`src/rtl/seq_divider_6by3_if.sv`:
```
// Operand/result handshake bundle for the 6-by-3 sequential divider.
// The master drives operands and takes results; the slave is the divider.
interface seq_divider_6by3_if #(
    parameter int DW = 6,
    parameter int VW = 3
);
    logic          in_valid;
    logic          in_ready;
    logic [DW-1:0] dividend;
    logic [VW-1:0] divisor;
    logic          out_valid;
    logic          out_ready;
    logic [DW-1:0] quotient;
    logic [VW-1:0] remainder;
    logic          dbz;

    modport master (
        output in_valid, dividend, divisor, out_ready,
        input  in_ready, out_valid, quotient, remainder, dbz
    );

    modport slave (
        input  in_valid, dividend, divisor, out_ready,
        output in_ready, out_valid, quotient, remainder, dbz
    );
endinterface

```
`src/rtl/seq_divider_6by3.sv`:
```
// Iterative restoring divider, one quotient bit per clock.
// Inverse of the 3x3 array multiplier: DW-bit dividend, VW-bit divisor.
module seq_divider_6by3 #(
    parameter int DW = 6,
    parameter int VW = 3
) (
    input  logic              clk,
    input  logic              rst_n,
    seq_divider_6by3_if.slave bus
);
    localparam int CW = $clog2(DW);

    typedef enum logic [1:0] {
        IDLE,
        CALC,
        DONE
    } state_t;

    state_t        state;
    state_t        state_nx;
    logic [CW-1:0] cnt;
    logic [DW-1:0] dvd;
    logic [VW-1:0] dvs;
    logic [VW-1:0] pr;
    logic [VW:0]   trial;
    logic [VW:0]   diff;
    logic [VW-1:0] pr_nx;
    logic          ge;
    logic          last;
    logic          zero_div;
    logic [DW-1:0] q_out;
    logic [VW-1:0] r_out;
    logic          dbz_q;

    // pr < dvs always holds, so trial < 2*dvs and diff's top bit is a clean borrow
    assign trial    = {pr, dvd[DW-1]};
    assign diff     = trial - {1'b0, dvs};
    assign ge       = ~diff[VW];
    assign pr_nx    = ge ? diff[VW-1:0] : trial[VW-1:0];
    assign last     = (cnt == CW'(DW - 1));
    assign zero_div = (bus.divisor == '0);

    always_ff @(posedge clk or negedge rst_n) begin
        if (!rst_n) begin
            state <= IDLE;
        end else begin
            state <= state_nx;
        end
    end

    always_comb begin
        state_nx = state;
        unique case (state)
            IDLE: begin
                if (bus.in_valid) begin
                    state_nx = zero_div ? DONE : CALC;
                end
            end
            CALC: begin
                if (last) begin
                    state_nx = DONE;
                end
            end
            DONE: begin
                if (bus.out_ready) begin
                    state_nx = IDLE;
                end
            end
            default: state_nx = IDLE;
        endcase
    end

    // Quotient bits shift into the dividend register as its MSBs are consumed
    always_ff @(posedge clk or negedge rst_n) begin
        if (!rst_n) begin
            cnt   <= '0;
            dvd   <= '0;
            dvs   <= '0;
            pr    <= '0;
            q_out <= '0;
            r_out <= '0;
            dbz_q <= 1'b0;
        end else begin
            unique case (state)
                IDLE: begin
                    if (bus.in_valid) begin
                        dvd <= bus.dividend;
                        dvs <= bus.divisor;
                        pr  <= '0;
                        cnt <= '0;
                        if (zero_div) begin
                            q_out <= '1;
                            r_out <= '0;
                            dbz_q <= 1'b1;
                        end else begin
                            dbz_q <= 1'b0;
                        end
                    end
                end
                CALC: begin
                    dvd <= {dvd[DW-2:0], ge};
                    pr  <= pr_nx;
                    cnt <= cnt + 1'b1;
                    if (last) begin
                        q_out <= {dvd[DW-2:0], ge};
                        r_out <= pr_nx;
                    end
                end
                default: begin
                end
            endcase
        end
    end

    assign bus.in_ready  = (state == IDLE);
    assign bus.out_valid = (state == DONE);
    assign bus.quotient  = q_out;
    assign bus.remainder = r_out;
    assign bus.dbz       = dbz_q;
endmodule
```
`src/flat_wrapper.sv`:
```
// flat-port wrapper written by rule: the top's interface ports become plain ports
module seq_divider_6by3_flat 
#(
    parameter int DW = 6,
    parameter int VW = 3
)
  (clk, rst_n, bus_in_valid, bus_dividend, bus_divisor, bus_out_ready, bus_in_ready, bus_out_valid, bus_quotient, bus_remainder, bus_dbz);
  seq_divider_6by3_if #(.DW(DW), .VW(VW)) bus_i ();
  input  logic clk;
  input  logic rst_n;
  input wire logic [$bits(bus_i.in_valid)-1:0] bus_in_valid;
  input wire logic [$bits(bus_i.dividend)-1:0] bus_dividend;
  input wire logic [$bits(bus_i.divisor)-1:0] bus_divisor;
  input wire logic [$bits(bus_i.out_ready)-1:0] bus_out_ready;
  output wire logic [$bits(bus_i.in_ready)-1:0] bus_in_ready;
  output wire logic [$bits(bus_i.out_valid)-1:0] bus_out_valid;
  output wire logic [$bits(bus_i.quotient)-1:0] bus_quotient;
  output wire logic [$bits(bus_i.remainder)-1:0] bus_remainder;
  output wire logic [$bits(bus_i.dbz)-1:0] bus_dbz;
  assign bus_i.in_valid = bus_in_valid;
  assign bus_i.dividend = bus_dividend;
  assign bus_i.divisor = bus_divisor;
  assign bus_i.out_ready = bus_out_ready;
  assign bus_in_ready = bus_i.in_ready;
  assign bus_out_valid = bus_i.out_valid;
  assign bus_quotient = bus_i.quotient;
  assign bus_remainder = bus_i.remainder;
  assign bus_dbz = bus_i.dbz;
  seq_divider_6by3 #(.DW(DW), .VW(VW)) u_core (.clk(clk), .rst_n(rst_n), .bus(bus_i));
endmodule
```
`config.mk`:
```
export PLATFORM = asap7
export DESIGN_NAME = seq_divider_6by3_flat
export DESIGN_NICKNAME = d
export VERILOG_FILES = /design/src/rtl/seq_divider_6by3_if.sv /design/src/rtl/seq_divider_6by3.sv /design/src/flat_wrapper.sv
export SDC_FILE = /design/constraint.sdc
export NUM_CORES = 1
export LEC_CHECK = 0
export ABC_AREA = 0
export BUFFER_PORTS_ARGS = -buffer_cell BUFx2_ASAP7_75t_R
export CAP_MARGIN = 20
export CELL_PAD_IN_SITES_DETAIL_PLACEMENT = 1
export CELL_PAD_IN_SITES_GLOBAL_PLACEMENT = 2
export CORE_UTILIZATION = 41
export CORNER = TC
export DETAILED_ROUTE_END_ITERATION = 12
export GPL_ROUTABILITY_DRIVEN = 0
export HOLD_SLACK_MARGIN = 8.0
export PLACE_DENSITY = 0.95
export SYNTH_ARGS = -nofsm -noshare
export SYNTH_HDL_FRONTEND = slang
export SYNTH_SLANG_ARGS = --single-unit
export TNS_END_PERCENT = 10
```
`constraint.sdc`:
```
# times in ps, capacitances in fF
create_clock -name clk -period 770 [get_ports clk]
set_clock_uncertainty 15 [all_clocks]
set_input_delay 38.5 -clock clk [delete_from_list [all_inputs] [get_ports clk]]
set_output_delay 38.5 -clock clk [all_outputs]
set_load 5 [all_outputs]
```
`asap7_excerpts/config.mk`:
```
# From asap7/config.mk (excerpt)
# The design's config.mk overrides what is set with ?=.
export DONT_USE_CELLS          = *x1p*_ASAP7* *xp*_ASAP7*
export DONT_USE_CELLS          += SDF* ICG*
export PLACE_DENSITY ?= 0.60
export MIN_ROUTING_LAYER       ?= M2
export MIN_CLK_ROUTING_LAYER   ?= M4
export MAX_ROUTING_LAYER       ?= M7
```
`asap7_excerpts/tech.lef`:
```
# From asap7/lef/asap7_tech_1x_201209.lef (excerpt)
LAYER M2
  TYPE ROUTING ;
  DIRECTION HORIZONTAL ;
  WIDTH 0.018 ;
  PITCH 0.045 0.036 ;
END M2
LAYER M3
  TYPE ROUTING ;
  DIRECTION VERTICAL ;
  PITCH 0.036 ;
  WIDTH 0.018 ;
END M3
LAYER M4
  TYPE ROUTING ;
  DIRECTION HORIZONTAL ;
  PITCH 0.048 ;
  WIDTH 0.024 ;
END M4
LAYER M5
  TYPE ROUTING ;
  DIRECTION VERTICAL ;
  PITCH 0.048 ;
  WIDTH 0.024 ;
END M5
LAYER M6
  TYPE ROUTING ;
  DIRECTION HORIZONTAL ;
  PITCH 0.064 ;
  WIDTH 0.032 ;
END M6
LAYER M7
  TYPE ROUTING ;
  DIRECTION VERTICAL ;
  PITCH 0.064 ;
  WIDTH 0.032 ;
  TYPE ROUTING ;
  DIRECTION VERTICAL ;
END M7
# From asap7/lef/asap7sc7p5t_28_R_1x_220121a.lef (excerpt)
SITE asap7sc7p5t
  CLASS CORE ;
  SIZE 0.054 BY 0.270 ;
END asap7sc7p5t
```
`asap7_excerpts/setRC.tcl`:
```
# From asap7/setRC.tcl (excerpt)
# kohm/um and fF/um, for estimates until the routed wires are extracted.
set_layer_rc -layer M2 -resistance 4.62311E-02 -capacitance 1.84542E-01
set_layer_rc -layer M3 -resistance 3.63251E-02 -capacitance 1.53955E-01
set_layer_rc -layer M4 -resistance 2.03083E-02 -capacitance 1.89434E-01
set_layer_rc -layer M5 -resistance 1.93005E-02 -capacitance 1.71593E-01
set_layer_rc -layer M6 -resistance 1.18619E-02 -capacitance 1.76146E-01
set_layer_rc -layer M7 -resistance 1.25311E-02 -capacitance 1.47030E-01
set_wire_rc -signal -resistance 3.23151E-02 -capacitance 1.73323E-01
set_wire_rc -clock -resistance 5.13971E-02 -capacitance 1.44549E-01
```
`asap7_excerpts/cells.lib`:
```
/* An excerpt, not the whole library; the values are those that the flow read. Cells: for some kinds
   of gate, the type with the most instances after synthesis of run 1. Some cells of the worst setup
   path after layout of run 1 are included. Some of that path's arcs have their delay table, in
   full. The other tables are samples, cut to their first index points. Units and nominal
   conditions, the same in each file, are given once. Other cells, attributes and tables are
   omitted. */
/* asap7/lib/NLDM/asap7sc7p5t_INVBUF_RVT_TT_nldm_220122.lib.gz */
library (asap7sc7p5t_INVBUF_RVT_TT_nldm_211120) {
  delay_model : table_lookup;
  capacitive_load_unit (1,ff);
  leakage_power_unit : "1pW";
  time_unit : "1ps";
  voltage_unit : "1V";
  nom_temperature : 25;
  nom_voltage : 0.7;
  operating_conditions (PVT_0P7V_25C) {
    process : 1;
    temperature : 25;
    voltage : 0.7;
  }
  lu_table_template (delay_template_7x7_x1) {
    variable_1 : input_net_transition;
    variable_2 : total_output_net_capacitance;
  }
  cell (INVx1_ASAP7_75t_R) {
    area : 0.04374;
    leakage_power () {
      value : 51.1588;
    }
    pin (Y) {
      direction : output;
      function : "!A";
      timing () {
        related_pin : "A";
        timing_sense : negative_unate;
        timing_type : combinational;
        cell_fall (delay_template_7x7_x1) {
          index_1 ("5, 10, 20, 40, 80, 160, 320");
          index_2 ("0.72, 1.44, 2.88, 5.76, 11.52, 23.04, 46.08");
          values ( \
            "6.00518, 8.39622, 13.0781, 22.4237, 41.1426, 78.379, 153.031", \
            "7.71302, 10.1596, 14.8368, 24.1492, 42.761, 80.0613, 154.617", \
            "10.1061, 13.3743, 18.4017, 27.697, 46.399, 83.5346, 158.105", \
            "13.269, 17.8226, 24.5832, 35.049, 53.655, 90.7296, 165.181", \
            "17.3575, 23.7179, 33.1966, 47.1425, 68.0362, 105.158, 179.514", \
            "22.5185, 31.2389, 44.3655, 63.7283, 92.1292, 134.491, 208.906", \
            "28.6074, 40.4989, 58.5851, 85.3283, 124.678, 182.428, 267.697" \
          );
        }
      }
    }
    pin (A) {
      direction : input;
      capacitance : 0.619928;
      rise_capacitance : 0.619928;
      fall_capacitance : 0.619647;
    }
  }
}
/* asap7/lib/NLDM/asap7sc7p5t_SEQ_RVT_TT_nldm_220123.lib */
library (asap7sc7p5t_SEQ_RVT_TT_nldm_220123) {
  power_lut_template (passive_power_template_7x1) {
    variable_1 : input_transition_time;
  }
  cell (DFFASRHQNx1_ASAP7_75t_R) {
    area : 0.37908;
    leakage_power () {
      value : 288.555;
    }
    pin (QN) {
      direction : output;
      function : "IQN";
    }
    pin (CLK) {
      direction : input;
      capacitance : 0.462899;
      rise_capacitance : 0.462899;
      fall_capacitance : 0.461096;
      internal_power () {
        when : "(!D * !RESETN * !SETN * !QN)";
        rise_power (passive_power_template_7x1) {
          index_1 ("5, 10");
          values ( \
            "0.267014, 0.264108" \
          );
        }
      }
    }
    pin (D) {
      direction : input;
      capacitance : 0.561679;
      rise_capacitance : 0.561679;
      fall_capacitance : 0.558755;
    }
    pin (RESETN) {
      direction : input;
      capacitance : 0.73979;
      rise_capacitance : 0.73979;
      fall_capacitance : 0.737324;
    }
    pin (SETN) {
      direction : input;
      capacitance : 1.07945;
      rise_capacitance : 1.07724;
      fall_capacitance : 1.07945;
    }
    ff (IQN,IQNN) {
      clear : "!SETN";
      clocked_on : "CLK";
      next_state : "!D";
      preset : "!RESETN";
    }
  }
}
/* asap7/lib/NLDM/asap7sc7p5t_SIMPLE_RVT_TT_nldm_211120.lib.gz */
library (asap7sc7p5t_SIMPLE_RVT_TT_nldm_211120) {
  lu_table_template (delay_template_7x7_x1) {
    variable_1 : input_net_transition;
    variable_2 : total_output_net_capacitance;
  }
  cell (NAND2x1_ASAP7_75t_R) {
    area : 0.08748;
    leakage_power () {
      value : 91.2355;
    }
    pin (Y) {
      direction : output;
      function : "(!A) + (!B)";
    }
    pin (A) {
      direction : input;
      capacitance : 0.990183;
      rise_capacitance : 0.990183;
      fall_capacitance : 0.953971;
    }
    pin (B) {
      direction : input;
      capacitance : 0.990331;
      rise_capacitance : 0.988843;
      fall_capacitance : 0.990331;
    }
  }
  cell (OR3x1_ASAP7_75t_R) {
    area : 0.08748;
    pin (Y) {
      direction : output;
      function : "(A) + (B) + (C)";
      timing () {
        related_pin : "C";
        timing_sense : positive_unate;
        timing_type : combinational;
        cell_fall (delay_template_7x7_x1) {
          index_1 ("5, 10, 20, 40, 80, 160, 320");
          index_2 ("0.72, 1.44, 2.88, 5.76, 11.52, 23.04, 46.08");
          values ( \
            "27.9606, 31.5357, 37.4773, 47.77, 66.8839, 104.335, 178.991", \
            "29.074, 32.6708, 38.621, 48.8835, 68.0187, 105.477, 180.134", \
            "31.1625, 34.7543, 40.6799, 50.9759, 70.111, 107.56, 182.219", \
            "34.8504, 38.4776, 44.4442, 54.7112, 73.8859, 111.315, 185.969", \
            "40.131, 43.9123, 50.0861, 60.5315, 79.814, 117.305, 191.944", \
            "47.9471, 51.9898, 58.5046, 69.3361, 88.8213, 126.511, 201.259", \
            "60.1479, 64.6324, 71.6151, 82.9485, 102.859, 140.383, 215.225" \
          );
        }
      }
    }
    pin (A) {
      direction : input;
      capacitance : 0.591509;
      rise_capacitance : 0.591509;
      fall_capacitance : 0.589412;
    }
    pin (B) {
      direction : input;
      capacitance : 0.553062;
      rise_capacitance : 0.541743;
      fall_capacitance : 0.553062;
    }
    pin (C) {
      direction : input;
      capacitance : 0.553348;
      rise_capacitance : 0.540973;
      fall_capacitance : 0.553348;
    }
  }
}
```
# The excerpt's cells in the synthesized netlist of run 1
[synth_cell_usage]
columns = ["lib_cell", "count", "total_area_um2"]
rows = [
  ["DFFASRHQNx1", 27, 10.235],
  ["INVx1", 24, 1.050],
  ["NAND2x1", 12, 1.050],
  ["OR3x1", 6, 0.525],
  ["other types (23)", 67, 7.654],
  ["total", 136, 20.514],
]

# Worst setup path after layout of run 1, arc by arc
# Extracted parasitics: loads include the wires, and delays are computed at the effective capacitance, not at the whole load.
[layout_launch]
kind = "flip-flop to flip-flop"
launch_clock_arrival_ps = 51.9
[layout_path_arcs]
columns = ["lib_cell", "pins", "edges", "input_wire_delay_ps", "input_transition_ps", "fanout", "load_cap_fF", "arc_delay_ps"]
rows = [
  ["DFFASRHQNx1", "CLK to QN", "rise to rise", 0.0, 46.5, 2, 1.41, 68.2],
  ["INVx1", "A to Y", "rise to fall", 0.1, 25.9, 2, 1.52, 15.0],
  ["OR3x1", "C to Y", "fall to fall", 0.1, 16.5, 2, 1.26, 33.1],
  ["OR2x2", "B to Y", "fall to fall", 0.1, 16.1, 1, 0.61, 24.1],
  ["AO221x1", "A1 to Y", "fall to fall", 0.1, 9.5, 12, 13.29, 73.0],
  ["NOR2x1", "B to Y", "fall to rise", 1.3, 101.9, 8, 7.86, 65.5],
  ["AO32x1", "A1 to Y", "rise to rise", 0.6, 91.0, 1, 0.67, 39.7],
]
[layout_path_end]
arrival_ps = 372.5
required_time_ps = 789.1
setup_slack_ps = 416.5

==> results.toml, run 1 <==
[clock_tree]
post-cts-setup-buffers = 0
path_clk_slew_ps = 46
cts_root_buf = "BUFx2"
clockBufferDepth = 2
cts_buffers = 3
clk_latency_ps = 52
cts_max_level = 1
tritoncts = "built"
cts.sinks = 27

[detailed_routing]
via_per_inst = 5.845
via_count = 1473
totalWireLength_um = 416
drt_iter0_drc = 53
dr.pass1.iters = 2
drcViolationCount = 0
detail_route.wl_per_cell_um = 1.651
ant_nets = 0

[synthesis]
avgSynthCellArea_um2 = 0.1508
ys_types = 27
synth_area_leaders = "DFFASRHQNx1 50%, INVx1 5.1%, NAND2x1 5.1%, AOI22x1 4.3%, OA211x2 4.0%"
yosys.area.top_type = "DFFASRHQNx1"
synth_cells = 136
yosysSeqAreaShare_pct = 49.89
synth-seq-cells = 27
synth_top_area_share_pct = 49.89
synth_area_um2 = 20.51
synth_warnings = 1

[floorplan]
die_width_um = 9.073
rows = 25
ios = 25
coreArea_um2 = 47.39
start_util_pct = 43.29
die_h_um = 9.073
die_area_um2 = 82.32

[finish]
fin_util_pct = 55.17
layout_common_cells = "43 x BUFx2, 27 x DFFASRHQNx1, 27 x TIEHIx1"
diodes = 0
drive_gt1_share_pct = 35.15
final_common_cell = "BUFx2"
finalNetCount = 217
syn_to_final_growth_pct = 27.43

[pwr]
ir_worst_vdd_v = 0.001733
p_int_w = 0.0001414
p_sw_w = 0.0001124
p_leak_nw = 15.80
clockPowerShare_pct = 8.7
seqPwrFrac_pct = 35.5
p_per_area_nw_per_um2 = 9711
switching_share_pct = 44.29
comb_power_share_pct = 55.8
total_power_w = 0.0002539

[setup_path]
crit_fanout = 12
crit_path_end_kind = "register"
critPathArrivalTime_ps = 373
crit_end = "u_core.bus.remainder[0]"
crit_start = "u_core.cnt[1]"
regToRegStartpoint = "u_core.cnt[1]"
startpoint_type = "register"
r2r_slack_ps = 417
worstSetupPathType = "register to register"
crit_required_ps = 789
rr_worst_depth = 6
r2r_end = "u_core.bus.remainder[0]"

[run]
maxCapViolCount = 0

[sta]
tns_ps = 0
timing.hold.ws_ps = 8.119
grt_setup_unrepaired = "false"
min_period_ps = 353.5
timing.fmax_mhz = 2829
hold_violations = 0
finalSetupViolCount = 0
post-route-period-util_pct = 45.90
worst_slew_pin_slew_ps = 128.0
drv_slew = 0
timing.slew.headroom_pct = 60.00

[global_route]
grt_pass1_wl_um = 685
grt_pass1_vias = 1471
grt.overflow.total = 0
grt_max_degree = 28
grt_usage_pct = 6.827

[run_status]
outcome = "finished clean"

[placement]
dpl.hpwl_um = 316.2
portBuffers = 24

[worst_hold_path]
hp-class = "primary input to register"
## cells in the mapped netlist
cell type	count
OA21x2	2
DFFASRHQNx1	27
AO221x1	1
AO31x2	1
NAND2x1	12
AOI22x1	6
OA31x2	1
AO21x1	6
OAI21x1	3
TIEHIx1	1
BUFx2	3
AND3x1	3
INVx1	24
OR3x1	6
AOI211x1	1
NOR3x1	1
AOI21x1	6
BUFx3	1
NOR2x1	4
OR2x2	2
AND2x2	8
OA211x2	7
INVx2	1
AO221x2	2
FAx1	1
XNOR2x2	3
AO32x1	3
## registers in the layout (all words and copies together), names as in the netlist
signal,flops
u_core.bus.dbz,1
u_core.dvs,3
u_core.dvd,6
u_core.cnt,3
u_core.pr,3
u_core.bus.quotient,6
u_core.state,2
u_core.bus.remainder,3
## power by group through the flow
stage | logic, W | clock network [W] | registers [W]
3_3_place_gp | 0.000137 | 0 | 0.0000909
6_report | 0.000142 | 0.0000221 | 0.0000900
4_1_cts | 0.000143 | 0.0000221 | 0.0000902
3_5_place_dp | 0.000139 | 0 | 0.0000920
5_1_grt | 0.000148 | 0.0000232 | 0.0000915
2_1_floorplan | 0.000122 | 0 | 0.0000868
## worst max-delay path, cell delays in order, from the launching register on
cell and delay, ps:
DFFASRHQNx1 68, INVx1 15, OR3x1 33, OR2x2 24
AO221x1 73, NOR2x1 65, AO32x1 40
## logic make-up (layout without fill, tap and decap cells)
| logic type | count (synthesis) | after routing | synth area share (%) |
|---|---|---|---|
| AOI/OAI and AO/OA | 39 | 39 | 23.95 |
| and+or+nand+nor | 36 | 36 | 15.71 |
| buffers and inverters | 29 | 69 | 6.894 |
| DFF | 27 | 27 | 49.89 |
| xor gates and xnor gates | 3 | 3 | 2.345 |
| adders and majority gates | 1 | 1 | 0.9950 |
| other | 1 | 27 | 0.2132 |
## worst min path at each step
stage	to	slack (ps)	startpoint	cells after the start
after floorplan	u_core.bus.dbz	2	rst_n	0
after global placement	u_core.bus.quotient[4]	43	u_core.bus.quotient[4]	1
after detailed placement	u_core.bus.quotient[1]	43	u_core.bus.quotient[1]	1
after CTS	u_core.dvd[5]	9	bus_dividend[5]	4
after global routing	u_core.dvd[5]	9	bus_dividend[5]	4
final	u_core.dvd[5]	8	bus_dividend[5]	4
## metrics by stage
step                setup slack, ps  instances  cell area (um2)
finish                        416.5        252            26.14
global route                  407.6        252            26.14
CTS                           417.6        252            26.14
detailed placement            421.5        232            24.55
global placement              430.1        232            24.55
floorplan                     489.4        162            21.65
## final cells by class
cell class	instances	area [um2]
Fill cell	349	21.24
Timing Repair Buffer	40	2.916
Tie cell	27	1.181
Multi-Input combinational cell	79	8.821
Clock buffer	4	0.4228
Inverter	25	1.108
Sequential cell	27	10.24
Tap cell	50	1.458
## per-layer routing
metal,wire length (um),part of all wire (%),vias up,GRT usage (%)
M1,-,-,557,-
M2,148,36,815,14.48
M3,217,52,80,14.33
M4,33,7.9,21,1.706
M5,17,4.1,0,2.652
M6,0,0,0,0
M7,0,0,-,0
## timing repair
item,in CTS,in global routing
resized for setup,0,0
hold buffers,16,0
hold endpoints to repair,36,0
Power figures use the tool's default switching activity.
==> run 2: changes to the inputs <==
- CORE_UTILIZATION: 41 -> 34
- PLACE_DENSITY: 0.95 -> 0.87
- clock period: 770 -> 320 ps (I/O delays scaled with it)
==> run 2 against run 1 <==
  * Global-route usage is 0.98 points lower
  * Sequential share of layout area is 3.4 points lower
  * Non-clock buffer count is 29 higher
  * Clock power is 140% higher
  * Via count is 5.9% higher
  * Critical path type unchanged
  * Largest power group unchanged
==> results.toml, run 2 (synthesis results as in run 1) <==
[run_status]
outcome = "finished clean"

[pwr]
p_sw_w = 0.0002825
clockPowerShare_pct = 8.0
comb_power_share_pct = 60.2
ir_worst_vdd_v = 0.003910
p_per_area_nw_per_um2 = 23250
p_leak_nw = 18.32
switching_share_pct = 42.49
total_power_w = 0.0006648
seqPwrFrac_pct = 31.8
p_int_w = 0.0003823

[setup_path]
slowest_delay_ps = 79
crit_path_end_kind = "register"
crit_start = "u_core.dvs[2]"
rr_worst_depth = 7
crit_required_ps = 341
cp_cell_sequence = "INVx1 > OA211x2 > AOI211x1 > XNOR2x2 > AO221x2 > OAI21x1 > BUFx2"
startpoint_type = "register"
crit_path_top_delay_cell = "DFFASRHQNx1"
regToRegStartpoint = "u_core.dvs[2]"
crit_fanout = 9
critPathArrivalTime_ps = 334
worstSetupPathType = "register to register"

[clock_tree]
path_clk_slew_ps = 48
tritoncts = "built"
cts.sinks = 27
cts_max_level = 1
cts_buffers = 3
clk_latency_ps = 52
post-cts-setup-buffers = 0
cts_root_buf = "BUFx2"
clockBufferDepth = 2

[floorplan]
ios = 25
rows = 28
die_width_um = 9.767
die_h_um = 9.767
die_area_um2 = 95.39
coreArea_um2 = 58.38
start_util_pct = 35.14

[sta]
grt_setup_unrepaired = "false"
hold_violations = 0
timing.slew.headroom_pct = 63.33
worst_slew_pin_slew_ps = 117.3
min_period_ps = 312.7
tns_ps = 0
finalSetupViolCount = 0
drv_slew = 0
post-route-period-util_pct = 97.72
timing.fmax_mhz = 3198

[detailed_routing]
detail_route.wl_per_cell_um = 1.512
dr.pass1.iters = 3
via_per_inst = 5.436
via_count = 1560
m2_length_um = 163
drt_iter0_drc = 22
totalWireLength_um = 434
dr_wl_m4_um = 30
drcViolationCount = 0
ant_nets = 0
highest_layer = "M5"
wl_m3_um = 230

[placement]
portBuffers = 24
dpl.hpwl_um = 323.8
dp.cells = 245
placed_cell_area_um2 = 25.34

[finish]
drive_gt1_share_pct = 43.72
stdcell_area_um2 = 28.59
layout_common_cells = "65 x BUFx2, 27 x DFFASRHQNx1, 27 x TIEHIx1"
fill_cells = 422
fin_cells = 287
syn_to_final_growth_pct = 39.38
finalNetCount = 246
diodes = 0
final_common_cell = "BUFx2"

[worst_hold_path]
hold_depth = 6
worstHoldStart = "bus_out_ready"
hp-class = "primary input to register"

[global_route]
grt_pass1_wl_um = 732
grt_max_degree = 28
grt_pass1_vias = 1618
grt.overflow.total = 0
grt_usage_pct = 5.842

[run]
maxCapViolCount = 0
run 2: cell count changes in the layout (fill, tap and decap cells not counted):
cell and delta:
BUFx2 +22, BUFx3 +7, NAND2x1 -1, NAND2x2 +1
run 2: final timing paths:
path,endpoint,slack (ps)
setup / recovery,u_core.dvd[0],7
hold reg to reg,u_core.bus.quotient[4],40
min in group asynchronous,u_core.dvs[2],20
setup reg to reg,u_core.dvd[0],7
max in group asynchronous,u_core.dvd[1],236
hold / removal,u_core.state[1],9
run 2: stage by stage:
step | setup slack [ps] | hold slack (ps) | util, %
after floorplan | 39.41 | -20.16 | -
after global placement | 32.29 | 24.61 | 43.41
after detailed placement | 28.52 | 25.42 | 43.41
after CTS | 10.44 | 9.067 | 48.88
after global routing | 1.973 | 11.05 | 48.98
final | 7.294 | 9.299 | 48.98
run 2: repair_timing:
item / CTS / global route
endpoints found under the hold margin: 38 / 0
endpoints found under the setup margin: 0 / 3
gates resized for setup: 0 / 1
hold buffers: 38 / 0
run 2: critical path, delay by kind of cell (launching register included):
family	cells	cell delay, ps
xor gates and xnor gates	1	53
buffers and inverters	2	43
AOI/OAI and AO/OA	4	105
DFF	1	79
run 2: layout make-up:
class | count | area [um2] | area share [%]
Tie cell | 27 | 1.181 | 4.131
Timing Repair Buffer | 69 | 5.132 | 17.95
Tap cell | 56 | 1.633 | 5.711
Clock buffer | 4 | 0.4228 | 1.479
Multi-Input combinational cell | 79 | 8.879 | 31.06
Inverter | 25 | 1.108 | 3.876
Sequential cell | 27 | 10.24 | 35.80
run 2: power groups by stage:
stage | Sequential, W | Combinational [W] | Clock (W)
2_1_floorplan | 0.000209 | 0.000292 | 0
3_3_place_gp | 0.000213 | 0.000351 | 0
3_5_place_dp | 0.000215 | 0.000356 | 0
4_1_cts | 0.000211 | 0.000399 | 0.0000538
5_1_grt | 0.000216 | 0.000420 | 0.0000567
6_report | 0.000212 | 0.000400 | 0.0000530
run 2: metal layers:
layer	vias up	global-route usage [%]
M5	0	1.407
M6	0	0
M1	615	-
M4	14	1.645
M7	-	0
M3	61	12.52
M2	870	12.66
==> run 3: changes to the inputs <==
- CORE_UTILIZATION: 34 -> 38
- PLACE_DENSITY: 0.87 -> 0.91
- clock period: 320 -> 330 ps (I/O delays scaled with it)
==> run 3 against run 2 <==
  * Clock power shrank 20%
  * Maximum frequency grew 0.14%
  * Register-to-register slack gained 10 ps
  * Count of clock-buffer cells in the layout shrank 1
  * First-iteration DRC count shrank 4.5%
  * Sequential power is essentially flat
  * Final cell count shrank 2.1%
  * Die area shrank 8.4%
  * Total power shrank 5.1%
  * Non-clock buffer count shrank 2
  * Critical endpoint unchanged
  * Largest cell class unchanged
  * Highest routed layer unchanged
==> results.toml, run 3 (synthesis results as in run 1) <==
[placement]
portBuffers = 24
place_ws_ps = 35.51
dpl.hpwl_um = 330.7

[pwr]
ir_worst_vdd_v = 0.003661
p_per_area_nw_per_um2 = 22450
p_leak_nw = 17.84
total_power_w = 0.0006309

[setup_path]
crit_path_top_delay_cell = "DFFASRHQNx1"
worstSetupPathType = "register to register"
crit_fanout = 9
critPathArrivalTime_ps = 338
startpoint_type = "register"
cp_cell_sequence = "INVx1 > OA211x2 > AOI211x1 > XNOR2x2 > AO221x2 > OAI21x1 > BUFx2"
slowest_delay_ps = 83
crit_path_end_kind = "register"
crit_required_ps = 355

[floorplan]
die_width_um = 9.347
start_util_pct = 40.09
ios = 25
die_area_um2 = 87.37
die_h_um = 9.347
coreArea_um2 = 51.18
rows = 26

[detailed_routing]
drt_iter0_drc = 21
drcViolationCount = 0
totalWireLength_um = 458
dr.pass1.iters = 2
detail_route.wl_per_cell_um = 1.630
via_count = 1595
via_per_inst = 5.676
ant_nets = 0

[clock_tree]
clockBufferDepth = 2
hold_buffers = 39
clk_latency_ps = 54
path_clk_slew_ps = 47
post_cts_resized = 0
cts_buffers = 3
cts.sinks = 27
cts_max_level = 1
tritoncts = "built"
cts_root_buf = "BUFx2"
post-cts-setup-buffers = 0

[run_status]
outcome = "finished clean"

[global_route]
grt_max_degree = 28
grt_pass1_vias = 1647
grt.overflow.total = 0
grt_usage_pct = 6.805
grt_pass1_wl_um = 768

[finish]
fill_cells = 382
final_common_cell = "BUFx2"
layout_common_cells = "66 x BUFx2, 27 x DFFASRHQNx1, 27 x TIEHIx1"
syn_to_final_growth_pct = 37.03
multi_input_area_um2 = 8.821
seqCellArea_um2 = 10.24
finalNetCount = 244
drive_gt1_share_pct = 42.79
diodes = 0

[sta]
post-route-period-util_pct = 94.63
timing.fmax_mhz = 3202
min_period_ps = 312.3
finalSetupViolCount = 0
tns_ps = 0
timing.slew.headroom_pct = 61.60
grt_setup_unrepaired = "false"
hold_violations = 0
fin_ws_ps = 17.72
drv_slew = 0
worst_slew_pin_slew_ps = 122.9

[run]
maxCapViolCount = 0

[worst_hold_path]
hp-class = "primary input to register"
-- run 3: final cells by class --
cell class	count	area share (%)
Sequential cell	27	36.41
Multi-Input combinational cell	79	31.38
Timing Repair Buffer	67	17.58
Tap cell	52	5.394
Tie cell	27	4.201
Inverter	25	3.942
Clock buffer	3	0.7780
Clock inverter	1	0.3112
-- run 3: critical path, delay by kind of cell, from the launching register on --
kind / cells / cell delay (ps)
AOI/OAI and AO/OA: 4 / 110
xor gates and xnor gates: 1 / 52
buffers and inverters: 2 / 39
DFF: 1 / 83
-- run 3: routing by layer --
metal	global-route usage [%]	vias to the layer above	routed length [um]
M3	14.87	79	240
M6	0	0	0
M5	1.762	0	15
M4	1.875	17	34
M7	0	-	0
M1	-	611	-
M2	14.32	888	167
-- run 3: power by group --
part | internal (W) | leakage (nW) | switching (W)
combinational | 0.000183 | 12.7 | 0.000194
sequential | 0.000160 | 4.80 | 0.0000516
clock | 0.0000111 | 0.307 | 0.0000311
total | 0.000354 | 17.8 | 0.000277
-- run 3: worst paths after layout --
check,start,slack (ps),cells after the start,to
min,bus_divisor[2],12,5,u_core.dvs[2]
max reg2reg,u_core.dvs[1],18,7,u_core.dvd[0]
max in group asynchronous,rst_n,246,5,u_core.dvd[5]
min in group asynchronous,rst_n,18,5,u_core.bus.quotient[1]
min reg2reg,u_core.bus.quotient[5],41,1,u_core.bus.quotient[5]
max,u_core.dvs[1],18,7,u_core.dvd[0]
-- run 3: metrics by stage --
| step | cell area [um2] | util (%) | cells | hold slack [ps] |
|---|---|---|---|---|
| 6_report | 28.11 | 54.93 | 281 | 11.81 |
| 5_1_grt | 28.11 | 54.93 | 281 | 10.50 |
| 4_1_cts | 28.11 | 54.93 | 281 | 10.41 |
| 3_5_place_dp | 24.96 | 48.77 | 238 | 26.13 |
| 3_3_place_gp | 24.96 | 48.77 | 238 | 25.69 |
| 2_1_floorplan | 21.65 | - | 162 | -19.66 |
